===== src/rtl/minmax_stream_tracker.sv =====
// minmax_stream_tracker
//   Framed valid/ready sample stream in, one {min, max, count} result per frame out.
//   Each accepted sample is compared against the held extremes using a full-precision
//   (WIDTH+1)-bit difference, so the compare never overflows.
//
//   Optional build macro: MINMAX_INDEX_EN
//     When defined, the zero-based position of the first occurrence of the min and max
//     is tracked and presented on out_min_idx / out_max_idx.
//
// Ports
//   clk, rst_n          clock (rising edge), asynchronous active-low reset
//   clear               synchronous frame abort; wins over every handshake that cycle
//   in_valid/in_ready   sample handshake; in_data sample, in_last marks end of frame
//   out_valid/out_ready result handshake
//   out_min, out_max    frame extremes (held after the result is consumed or cleared)
//   out_count           saturating samples-in-frame count
//   out_min_idx/out_max_idx   index of the extremes (MINMAX_INDEX_EN only)
module minmax_stream_tracker #(
    parameter int WIDTH  = 16,
    parameter int CNT_W  = 8,
    parameter int SIGNED = 1
) (
    input  logic             clk,
    input  logic             rst_n,
    input  logic             clear,
    input  logic             in_valid,
    output logic             in_ready,
    input  logic [WIDTH-1:0] in_data,
    input  logic             in_last,
    output logic             out_valid,
    input  logic             out_ready,
    output logic [WIDTH-1:0] out_min,
    output logic [WIDTH-1:0] out_max,
`ifdef MINMAX_INDEX_EN
    output logic [CNT_W-1:0] out_min_idx,
    output logic [CNT_W-1:0] out_max_idx,
`endif
    output logic [CNT_W-1:0] out_count
);

    localparam logic [1:0] S_IDLE  = 2'd0;
    localparam logic [1:0] S_ACCUM = 2'd1;
    localparam logic [1:0] S_HOLD  = 2'd2;

    logic [1:0]       state;
    logic [WIDTH-1:0] min_q, max_q;
    logic [CNT_W-1:0] cnt_q;
    logic [CNT_W-1:0] cnt_inc;
    logic             accept;
    logic             in_lt_min, in_gt_max;
    logic [WIDTH:0]   in_x, min_x, max_x, dmin, dmax;

    // Both handshake outputs decode the state register only, so neither depends on
    // in_* or out_ready combinationally.
    assign in_ready  = (state != S_HOLD);
    assign out_valid = (state == S_HOLD);
    assign accept    = in_valid & in_ready;

    assign out_min   = min_q;
    assign out_max   = max_q;
    assign out_count = cnt_q;

    // Saturating increment; while saturated the count doubles as the capped index.
    assign cnt_inc = (cnt_q == {CNT_W{1'b1}}) ? cnt_q : cnt_q + CNT_W'(1);

    // Extend by one bit (sign or zero) so the difference's top bit is the true sign.
    always_comb begin
        in_x  = (SIGNED != 0) ? {in_data[WIDTH-1], in_data} : {1'b0, in_data};
        min_x = (SIGNED != 0) ? {min_q[WIDTH-1], min_q}     : {1'b0, min_q};
        max_x = (SIGNED != 0) ? {max_q[WIDTH-1], max_q}     : {1'b0, max_q};
        dmin  = in_x - min_x;
        dmax  = in_x - max_x;
        // Strict compares: ties keep the earlier value and index.
        in_lt_min = dmin[WIDTH];
        in_gt_max = ~dmax[WIDTH] & (dmax != '0);
    end

`ifdef MINMAX_INDEX_EN
    logic [CNT_W-1:0] min_idx_q, max_idx_q;
    assign out_min_idx = min_idx_q;
    assign out_max_idx = max_idx_q;

    // The pre-increment count is the zero-based position of the incoming sample.
    always_ff @(posedge clk or negedge rst_n) begin
        if (!rst_n) begin
            min_idx_q <= '0;
            max_idx_q <= '0;
        end else if (clear) begin
            min_idx_q <= '0;
            max_idx_q <= '0;
        end else if (accept) begin
            if (state == S_IDLE) begin
                min_idx_q <= '0;
                max_idx_q <= '0;
            end else begin
                if (in_lt_min) min_idx_q <= cnt_q;
                if (in_gt_max) max_idx_q <= cnt_q;
            end
        end
    end
`endif

    always_ff @(posedge clk or negedge rst_n) begin
        if (!rst_n) begin
            state <= S_IDLE;
            min_q <= '0;
            max_q <= '0;
            cnt_q <= '0;
        end else if (clear) begin
            // Extremes are deliberately left alone; only the frame bookkeeping resets.
            state <= S_IDLE;
            cnt_q <= '0;
        end else begin
            case (state)
                S_IDLE: if (accept) begin
                    min_q <= in_data;
                    max_q <= in_data;
                    cnt_q <= CNT_W'(1);
                    state <= in_last ? S_HOLD : S_ACCUM;
                end
                S_ACCUM: if (accept) begin
                    if (in_lt_min) min_q <= in_data;
                    if (in_gt_max) max_q <= in_data;
                    cnt_q <= cnt_inc;
                    if (in_last) state <= S_HOLD;
                end
                S_HOLD: if (out_ready) state <= S_IDLE;
                default: state <= S_IDLE;
            endcase
        end
    end

endmodule


===== config.mk =====
export PLATFORM = asap7
export DESIGN_NAME = minmax_stream_tracker
export DESIGN_NICKNAME = d
export VERILOG_FILES = /design/src/rtl/minmax_stream_tracker.sv
export SDC_FILE = /design/constraint.sdc
export NUM_CORES = 1
export LEC_CHECK = 0
export BUFFER_PORTS_ARGS = -buffer_cell BUFx2_ASAP7_75t_R
export CORE_MARGIN = 1
export CORE_UTILIZATION = 58
export CORNER = TC
export DETAILED_ROUTE_END_ITERATION = 8
export PLACE_DENSITY = 0.89
export SYNTH_ARGS = -nofsm -noshare
export SYNTH_HDL_FRONTEND = slang
export SYNTH_SLANG_ARGS = --single-unit
export TNS_END_PERCENT = 30

===== constraint.sdc =====
# times in ps, capacitances in fF
create_clock -name clk -period 720 [get_ports clk]
set_input_delay 0 -clock clk [delete_from_list [all_inputs] [get_ports clk]]
set_output_delay 0 -clock clk [all_outputs]
set_load 1 [all_outputs]

==> impl_metrics.env, run 1 <==
export IMPL_drcViolationCount=0
export IMPL_h_tree_depth=2
export IMPL_grtUsageTotal=0.109
export IMPL_clk_pin_slew_worst_paths_ps=42
export IMPL_status="completed"
export IMPL_yosys_area_top_type_share=0.311
export IMPL_diodes=0
export IMPL_slowest_delay_ps=85
export IMPL_core_region_area_um2=85.8
export IMPL_switching_share=0.407
export IMPL_ir_drop_uv=1350
export IMPL_max_slew_margin=0.115
export IMPL_r2r_slack_ps=58
export IMPL_clockBufferDepth=2
export IMPL_cts_sinks=42
export IMPL_switching_power_mw=0.128
export IMPL_dr_wl_m3_um=608
export IMPL_cp_max_fo=16
export IMPL_wl_m2_um=339
export IMPL_grt_start_max_net_pins=43
export IMPL_rr_worst_depth=15
export IMPL_synth_top_area_cell="DFFASRHQNx1"
export IMPL_area_growth_pct=19.7
export IMPL_seq_power_share=0.320
export IMPL_yosysWarnings=1
export IMPL_timing_final_crit_share=0.919
export IMPL_worstPathRequired_ps=775
export IMPL_criticalPathCategory="reg2reg"
export IMPL_netlist_top_cells_area="DFFASRHQNx1, AND3x1, XOR2x2, NOR2x1, AO21x1"
export IMPL_final_cell_mix="BUFx2, AND3x1, INVx1"
export IMPL_setup_viol=0
export IMPL_yosysUniqueCellTypes=35
export IMPL_crit_path_cell_trace="OA211x2 > OR4x1 > OA211x2 > AO21x1 > AO21x1 > MAJx2 > FAx1 > AND3x1 > NAND2x1 > OR3x1 > AO211x2 > OR5x1 > OR5x2 > AND3x1 > OR4x1"
export IMPL_m4WireLength_um=135
export IMPL_power_density_nw_per_um2=5160
export IMPL_drive_gt1_frac=0.397
export IMPL_globalplace_congestion=0.589
export IMPL_cp_startpoint="out_max[2]"
export IMPL_r2r_end="out_max[8]"
export IMPL_path_buf_inv=0
export IMPL_setup_tns_ps=0
export IMPL_root_buffer="BUFx2"
export IMPL_rsz0062_at_grt="no"
export IMPL_die_w_um=11.4
export IMPL_critical_path_top_delay_family="simple AND/OR/NAND/NOR gates"
export IMPL_detail_route_vias_per_cell=7.08
export IMPL_wire_per_inst_um=1.88
export IMPL_routed_wl_um=1140
export IMPL_avgSynthCellArea_um2=0.126
export IMPL_numPortBuffers=63
export IMPL_min_period_ps=662
export IMPL_fin_skew_ps=6.21
export IMPL_antenna_left=0
export IMPL_dpl_hpwl_um=791
export IMPL_maxCapViolations=0
export IMPL_io_pins=64
export IMPL_slew_viol_final=0
export IMPL_initial_utilization=0.597
export IMPL_p_clk_frac=0.108
export IMPL_grt_ovfl_total=0
export IMPL_final_common_cell="BUFx2"
export IMPL_fmax_mhz=1510
export IMPL_final_fill_count=403
export IMPL_fin_nets=559
export IMPL_die_y_um=11.4
export IMPL_cts_tree="built"
export IMPL_p_leak_nw=41.6
export IMPL_synthCells=407
export IMPL_vias=4281
export IMPL_internal_power_mw=0.187
export IMPL_initialDrtViolationCount=95
export IMPL_synth_seq_area_share=0.311
export IMPL_critPathLaunchType="register"
export IMPL_grt_pass1_wl_um=1800
export IMPL_hold_violations=0
export IMPL_dp_cells=552
export IMPL_hold_class="in2async"
export IMPL_arrival_ps=716
export IMPL_synth_seq_cells=42
export IMPL_final_cells=605
export IMPL_worstMarginPinSlew_ps=283
export IMPL_holdWs_ps=0.771
export IMPL_clkLatencyLatePin_ps=58
export IMPL_final_core_util=0.715
export IMPL_pwr_share_comb=0.571
export IMPL_die_area_um2=130
export IMPL_grt_pass1_vias=3939
export IMPL_critPathCaptureType="register"
export IMPL_firstDrtPassIters=4
export IMPL_cts_buffers=5
export IMPL_rows=34
export IMPL_worstReg2RegStart="out_max[2]"
export IMPL_synthesis_area_um2=51.2
export IMPL_slowest_stage="OR5x2"
-- per-layer routing --
metal / vias to the layer above / GRT usage / share of wire
M6: 0 / 0 / 0
M7: - / 0 / 0
M1: 1600 / - / -
M4: 50 / 0.0252 / 0.12
M3: 348 / 0.242 / 0.54
M2: 2283 / 0.226 / 0.30
M5: 0 / 0.0338 / 0.046
-- tightest hold or removal path, stage by stage --
cell,delay (ps)
BUFx2,13
BUFx2,15
BUFx2,76
-- metrics by stage --
stage	power, mW	area (µm²)	setup slack [ps]
floorplan	0.245	53.0	100
global placement	0.274	57.4	83.1
detailed placement	0.278	57.4	69.7
CTS	0.314	61.2	61.5
global route	0.326	61.3	45.6
finish	0.316	61.3	58.5
-- flip-flops by register name, summed over array words and instances, names as in the netlist --
register,flops
out_min,16
out_max,16
out_count,8
state,2
-- power by group through the flow --
| stage | combinational (mW) | clock [mW] | sequential, mW |
|---|---|---|---|
| 2_1_floorplan | 0.146 | 0 | 0.0993 |
| 3_3_place_gp | 0.172 | 0 | 0.102 |
| 3_5_place_dp | 0.175 | 0 | 0.103 |
| 4_1_cts | 0.180 | 0.0339 | 0.101 |
| 5_1_grt | 0.188 | 0.0358 | 0.103 |
| 6_report | 0.181 | 0.0342 | 0.101 |
-- cells by family after synthesis --
family	synth area share
and+or+nand+nor	0.285
AOI/OAI and AO/OA	0.188
buffers and inverters	0.0860
DFF	0.311
xor gates and xnor gates	0.107
adders and majority gates	0.0219
other	0.000854
-- Yosys cell counts --
library cell,instances
BUFx2,23
OA21x2,6
AO221x1,1
AOI211x1,2
AO22x1,3
NAND2x1,11
BUFx6f,2
AND3x1,60
OA211x2,16
AND5x1,2
AND4x1,2
FAx1,1
OAI21x1,6
BUFx3,1
NOR2x1,36
DFFASRHQNx1,42
AO21x1,33
XNOR2x2,11
OA22x2,3
OR5x1,1
AO31x2,2
OR3x1,7
OA31x2,2
AO211x2,3
OR2x2,5
AND2x2,18
BUFx4f,1
TIEHIx1,1
XOR2x2,23
AOI21x1,3
OR4x1,19
INVx1,51
OR5x2,1
MAJx2,7
OAI22x1,2
-- worst max-delay path by stage --
| stage | to | depth (start not counted) |
|---|---|---|
| final | out_max[8] | 15 |
| after detailed placement | out_max[15] | 15 |
| after floorplan | out_max[6] | 16 |
| after global routing | out_max[8] | 15 |
| after CTS | out_max[8] | 15 |
| after global placement | out_max[0] | 15 |
-- final cells by class --
| cell class | count | area, µm² | area share |
|---|---|---|---|
| tie | 42 | 1.84 | 0.0300 |
| tap | 68 | 1.98 | 0.0324 |
| timing repair buffer | 108 | 7.87 | 0.128 |
| multi-input combinational | 286 | 30.8 | 0.503 |
| sequential | 42 | 15.9 | 0.260 |
| inverter | 51 | 2.23 | 0.0364 |
| clock inverter | 3 | 0.248 | 0.00404 |
| clock buffer | 5 | 0.365 | 0.00595 |
-- repair_timing --
action | 4_1_cts | 5_1_grt
setup buffers | 0 | 0
hold buffers | 44 | 1
resized for setup | 0 | 0
endpoints found under the hold margin | 78 | 1
(Power assumes the default switching activity.)
==> inputs of run 2 (changes only) <==
--- a/config.mk
+++ b/config.mk
@@ -7,10 +7,11 @@
 export LEC_CHECK = 0
 export BUFFER_PORTS_ARGS = -buffer_cell BUFx2_ASAP7_75t_R
 export CORE_MARGIN = 1
-export CORE_UTILIZATION = 58
+export CORE_UTILIZATION = 59
 export CORNER = TC
+export CTS_BUF_LIST = BUFx8_ASAP7_75t_R
 export DETAILED_ROUTE_END_ITERATION = 8
-export PLACE_DENSITY = 0.89
+export PLACE_DENSITY = 0.9
 export SYNTH_ARGS = -nofsm -noshare
 export SYNTH_HDL_FRONTEND = slang
 export SYNTH_SLANG_ARGS = --single-unit
==> run 2 against run 1 <==
  * The flow now finishes with violations (negative hold slack)
  * Core utilization is 0.61 points lower
  * Non-clock buffer count is 19 lower
  * Cell count is 3.1% lower
  * Cell area is 1.4% lower
  * Global-route usage is 0.58 points lower
  * Setup slack better by 9.7 ps
  * Largest power group unchanged
==> impl_metrics.env, run 2 (synthesis results as in run 1) <==
export IMPL_grt_start_max_net_pins=43
export IMPL_hold_class="in2async"
export IMPL_worstPathRequired_ps=765
export IMPL_clockBufferDepth=2
export IMPL_drive_gt1_frac=0.375
export IMPL_cts_tree="built"
export IMPL_clkLatencyLatePin_ps=49
export IMPL_globalplace_congestion=0.578
export IMPL_arrival_ps=697
export IMPL_cts_sinks=42
export IMPL_post_route_cell_area_um2=60.4
export IMPL_internal_power_mw=0.203
export IMPL_r2r_slack_ps=68
export IMPL_power_density_nw_per_um2=5470
export IMPL_m4WireLength_um=124
export IMPL_worstMarginPinSlew_ps=275
export IMPL_fin_nets=540
export IMPL_dpl_hpwl_um=774
export IMPL_area_growth_pct=18.0
export IMPL_r2r_end="out_max[0]"
export IMPL_p_leak_nw=41.2
export IMPL_switching_power_mw=0.127
export IMPL_timing_final_crit_share=0.905
export IMPL_cts_resized=0
export IMPL_wire_per_inst_um=1.82
export IMPL_initial_utilization=0.600
export IMPL_root_buffer="BUFx8"
export IMPL_ir_drop_uv=1480
export IMPL_antenna_left=0
export IMPL_cp_startpoint="out_max[2]"
export IMPL_die_w_um=11.3
export IMPL_core_region_area_um2=85.3
export IMPL_maxCapViolations=0
export IMPL_max_slew_margin=0.139
export IMPL_status="finished, violations left"
export IMPL_grtUsageTotal=0.103
export IMPL_setup_viol=0
export IMPL_grt_ovfl_total=0
export IMPL_fin_skew_ps=3.18
export IMPL_rows=34
export IMPL_numPortBuffers=63
export IMPL_cp_max_fo=16
export IMPL_place_area_um2=57.4
export IMPL_h_tree_depth=2
export IMPL_final_common_cell="BUFx2"
export IMPL_detail_route_vias_per_cell=7.01
export IMPL_diodes=0
export IMPL_drcViolationCount=0
export IMPL_seq_power_share=0.308
export IMPL_routed_wl_um=1070
export IMPL_hold_violations=1
export IMPL_rr_worst_depth=15
export IMPL_p_clk_frac=0.155
export IMPL_final_fill_count=428
export IMPL_critPathLaunchType="register"
export IMPL_critPathCaptureType="register"
export IMPL_final_cell_mix="BUFx2, AND3x1, INVx1"
export IMPL_grt_pass1_wl_um=1730
export IMPL_setup_tns_ps=0
export IMPL_violations="negative hold slack"
export IMPL_min_period_ps=652
export IMPL_postCtsHoldBufs=26
export IMPL_cts_setup_buffers=0
export IMPL_grt_pass1_vias=3932
export IMPL_holdWs_ps=-0.655
export IMPL_slew_viol_final=0
export IMPL_clk_pin_slew_worst_paths_ps=18
export IMPL_vias=4108
export IMPL_die_area_um2=128
export IMPL_worstReg2RegStart="out_max[2]"
export IMPL_cts_buffers=5
export IMPL_rsz0062_at_grt="no"
export IMPL_criticalPathCategory="reg2reg"
export IMPL_io_pins=64
export IMPL_firstDrtPassIters=4
export IMPL_pwr_share_comb=0.537
export IMPL_switching_share=0.385
export IMPL_initialDrtViolationCount=74
export IMPL_wl_m2_um=330
export IMPL_fmax_mhz=1530
export IMPL_dr_wl_m3_um=568
export IMPL_die_y_um=11.3
run 2: layout make-up:
cell class	instances	area, µm²	share of cell area
Tap cell	68	1.98	0.0328
Clock buffer	5	0.875	0.0145
Timing Repair Buffer	89	6.49	0.107
Sequential cell	42	15.9	0.264
Inverter	51	2.23	0.0369
Tie cell	42	1.84	0.0304
Clock inverter	3	0.248	0.00410
Multi-Input combinational cell	286	30.8	0.510
run 2: worst max path at each step:
stage	cells past startpoint	to	slack, ps
detailed placement	15	out_max[1]	75
CTS	15	out_max[8]	73
global placement	15	out_max[3]	80
floorplan	16	out_max[6]	100
finish	15	out_max[0]	68
global route	15	out_max[5]	55
run 2: worst max-delay path, cell delays in order, from the launching register on:
cell and delay [ps]:
DFFASRHQNx1 79, OA211x2 54, OR4x1 41, OA211x2 42
AO21x1 35, AO21x1 36, MAJx2 34, FAx1 36
AND3x1 32, NAND2x1 10, OR3x1 33, AO211x2 25
OR5x1 41, OR5x2 83, AND3x1 30, OR4x1 33
run 2: per-layer routing:
metal | GRT usage | share of wire | up-vias
M7 | 0 | 0 | -
M6 | 0 | 0 | 0
M5 | 0.0273 | 0.038 | 0
M4 | 0.0263 | 0.12 | 43
M3 | 0.233 | 0.53 | 301
M2 | 0.213 | 0.31 | 2202
M1 | - | - | 1562
run 2: stage by stage:
stage | power [mW] | worst slack (ps) | utilization | hold slack (ps) | instances
2_1_floorplan | 0.245 | 100 | - | -21.2 | 448
3_3_place_gp | 0.274 | 80.0 | 0.673 | 29.2 | 552
3_5_place_dp | 0.277 | 75.5 | 0.673 | 30.6 | 552
4_1_cts | 0.330 | 73.5 | 0.708 | 0.761 | 586
5_1_grt | 0.342 | 55.1 | 0.708 | 0.800 | 586
6_report | 0.331 | 68.2 | 0.708 | -0.655 | 586
run 2: power by group through the flow:
stage | clock (mW) | sequential [mW] | combinational, mW
finish | 0.0512 | 0.102 | 0.178
global route | 0.0534 | 0.103 | 0.185
CTS | 0.0514 | 0.102 | 0.177
detailed placement | 0 | 0.103 | 0.174
global placement | 0 | 0.102 | 0.172
floorplan | 0 | 0.0993 | 0.146
==> inputs of run 3 (changes only) <==
--- a/config.mk
+++ b/config.mk
@@ -6,12 +6,15 @@
 export NUM_CORES = 1
 export LEC_CHECK = 0
 export BUFFER_PORTS_ARGS = -buffer_cell BUFx2_ASAP7_75t_R
+export CELL_PAD_IN_SITES_DETAIL_PLACEMENT = 1
+export CELL_PAD_IN_SITES_GLOBAL_PLACEMENT = 1
+export CORE_ASPECT_RATIO = 1.2
 export CORE_MARGIN = 1
-export CORE_UTILIZATION = 59
+export CORE_UTILIZATION = 35
 export CORNER = TC
 export CTS_BUF_LIST = BUFx8_ASAP7_75t_R
 export DETAILED_ROUTE_END_ITERATION = 8
-export PLACE_DENSITY = 0.9
+export PLACE_DENSITY = 0.73
 export SYNTH_ARGS = -nofsm -noshare
 export SYNTH_HDL_FRONTEND = slang
 export SYNTH_SLANG_ARGS = --single-unit
==> run 3 against run 2 <==
  * The flow now finishes without violations
  * Via count is 0.19% lower
  * Cell area is 1.5% higher
  * Clock power decreased by 1%
  * Largest cell class unchanged
  * Die area increased by 55%
  * Clock skew shrank 0.71 ps
  * Routed wire length increased by 16%
  * Register-to-register slack got worse by 3 ps
  * Critical endpoint is now out_max[11]
==> impl_metrics.env, run 3 (synthesis results as in run 1) <==
export IMPL_status="completed"
export IMPL_grt_start_max_net_pins=43
export IMPL_final_cells=616
export IMPL_dpl_hpwl_um=917
export IMPL_wire_per_inst_um=2.00
export IMPL_final_common_cell="BUFx2"
export IMPL_r2r_end="out_max[11]"
export IMPL_h_tree_depth=2
export IMPL_total_power_mw=0.331
export IMPL_multi_input_area_um2=30.8
export IMPL_fin_nets=542
export IMPL_worstPathRequired_ps=752
export IMPL_maxCapViolations=0
export IMPL_hold_class="in2reg"
export IMPL_cp_max_fo=16
export IMPL_clkLatencyLatePin_ps=49
export IMPL_grt_pass1_wl_um=1960
export IMPL_setup_tns_ps=0
export IMPL_initialDrtViolationCount=99
export IMPL_die_w_um=13.0
export IMPL_worstReg2RegStart="out_max[2]"
export IMPL_timing_final_crit_share=0.909
export IMPL_slew_viol_final=0
export IMPL_seq_area_um2=15.9
export IMPL_root_buffer="BUFx8"
export IMPL_worstMarginPinSlew_ps=199
export IMPL_rows=48
export IMPL_globalplace_congestion=0.555
export IMPL_antenna_left=0
export IMPL_final_fill_count=968
export IMPL_firstDrtPassIters=3
export IMPL_rsz0062_at_grt="no"
export IMPL_hold_violations=0
export IMPL_holdWs_ps=1.60
export IMPL_drive_gt1_frac=0.375
export IMPL_path_buf_inv=0
export IMPL_final_cell_mix="BUFx2, AND3x1, INVx1"
export IMPL_criticalPathCategory="reg2reg"
export IMPL_r2r_slack_ps=66
export IMPL_rr_worst_depth=15
export IMPL_cts_buffers=5
export IMPL_diodes=0
export IMPL_cp_depth=15
export IMPL_ir_drop_uv=1270
export IMPL_crit_end="out_max[11]"
export IMPL_area_growth_pct=19.8
export IMPL_clockBufferDepth=2
export IMPL_cp_startpoint="out_max[2]"
export IMPL_die_area_um2=199
export IMPL_slowest_stage="AND5x1"
export IMPL_crit_path_cell_trace="OA211x2 > OR4x1 > OA211x2 > AO21x1 > AO21x1 > MAJx2 > FAx1 > AND3x1 > NAND2x1 > OR3x1 > AOI211x1 > AND5x1 > AND5x1 > AND3x1 > OR4x1"
export IMPL_critPathCaptureType="register"
export IMPL_arrival_ps=686
export IMPL_fin_skew_ps=2.47
export IMPL_cts_tree="built"
export IMPL_cts_sinks=42
export IMPL_grt_pass1_vias=4094
export IMPL_max_slew_margin=0.377
export IMPL_setup_viol=0
export IMPL_die_y_um=15.2
export IMPL_io_pins=64
export IMPL_vias=4100
export IMPL_detail_route_vias_per_cell=6.66
export IMPL_min_period_ps=654
export IMPL_power_density_nw_per_um2=5400
export IMPL_critical_path_top_delay_family="simple AND/OR/NAND/NOR gates"
export IMPL_slowest_delay_ps=93
export IMPL_grtUsageTotal=0.0767
export IMPL_drcViolationCount=0
export IMPL_grt_ovfl_total=0
export IMPL_critPathLaunchType="register"
export IMPL_dp_cells=581
export IMPL_p_leak_nw=41.3
export IMPL_clk_pin_slew_worst_paths_ps=18
export IMPL_core_region_area_um2=142
export IMPL_fmax_mhz=1530
export IMPL_initial_utilization=0.360
export IMPL_routed_wl_um=1230
export IMPL_numPortBuffers=63
-- run 3: per-layer routing --
| layer | vias up | wire (µm) | track usage |
|---|---|---|---|
| M7 | - | 0 | 0 |
| M6 | 0 | 0 | 0 |
| M5 | 0 | 38 | 0.0207 |
| M4 | 44 | 87 | 0.0184 |
| M3 | 194 | 683 | 0.177 |
| M2 | 2296 | 424 | 0.153 |
| M1 | 1566 | - | - |
-- run 3: worst register-to-register path: stages (launching register included) --
cell	delay [ps]
DFFASRHQNx1	78
OA211x2	54
OR4x1	41
OA211x2	42
AO21x1	35
AO21x1	35
MAJx2	34
FAx1	36
AND3x1	32
NAND2x1	10
OR3x1	33
AOI211x1	16
AND5x1	41
AND5x1	94
AND3x1	39
OR4x1	17
-- run 3: how the worst min path moves through the flow --
| stage | startpoint | to | slack, ps | cells after the start |
|---|---|---|---|---|
| 2_1_floorplan | rst_n | out_count[0] | -21 | 0 |
| 3_3_place_gp | out_ready | state[1] | 29 | 3 |
| 3_5_place_dp | out_ready | state[1] | 31 | 3 |
| 4_1_cts | in_data[1] | out_min[1] | 0.6 | 3 |
| 5_1_grt | in_data[14] | out_min[14] | 0.4 | 3 |
| 6_report | in_data[7] | out_min[7] | 2 | 3 |
-- run 3: report_power, final --
group / switching [mW] / total [mW] / leakage [nW] / internal [mW]
Combinational: 0.0797 / 0.179 / 32.8 / 0.0992
Clock: 0.0253 / 0.0505 / 1.40 / 0.0252
Sequential: 0.0233 / 0.102 / 7.04 / 0.0786
Total: 0.128 / 0.331 / 41.3 / 0.203
-- run 3: per-stage QoR --
step	instance area [µm²]	util	worst slack, ps
final	61.3	0.432	65.5
after global routing	61.3	0.432	44.3
after CTS	61.3	0.432	66.8
after detailed placement	58.3	0.410	68.8
after global placement	58.3	0.410	76.6
after floorplan	53.0	-	100
-- run 3: final cells by class --
type,count,area share
multi-input cells,286,0.502
flip-flops and latches,42,0.260
repair buffers,91,0.108
well taps,96,0.0456
inverters,51,0.0364
tie cells,42,0.0300
clock buffers,5,0.0143
clock inverters,3,0.00333
-- run 3: what timing repair did --
item | 4_1_cts | 5_1_grt
setup buffers | 0 | 0
hold buffers | 27 | 0
gates resized for setup | 0 | 0
hold endpoints to repair | 62 | 0
setup endpoints to repair | 0 | 0
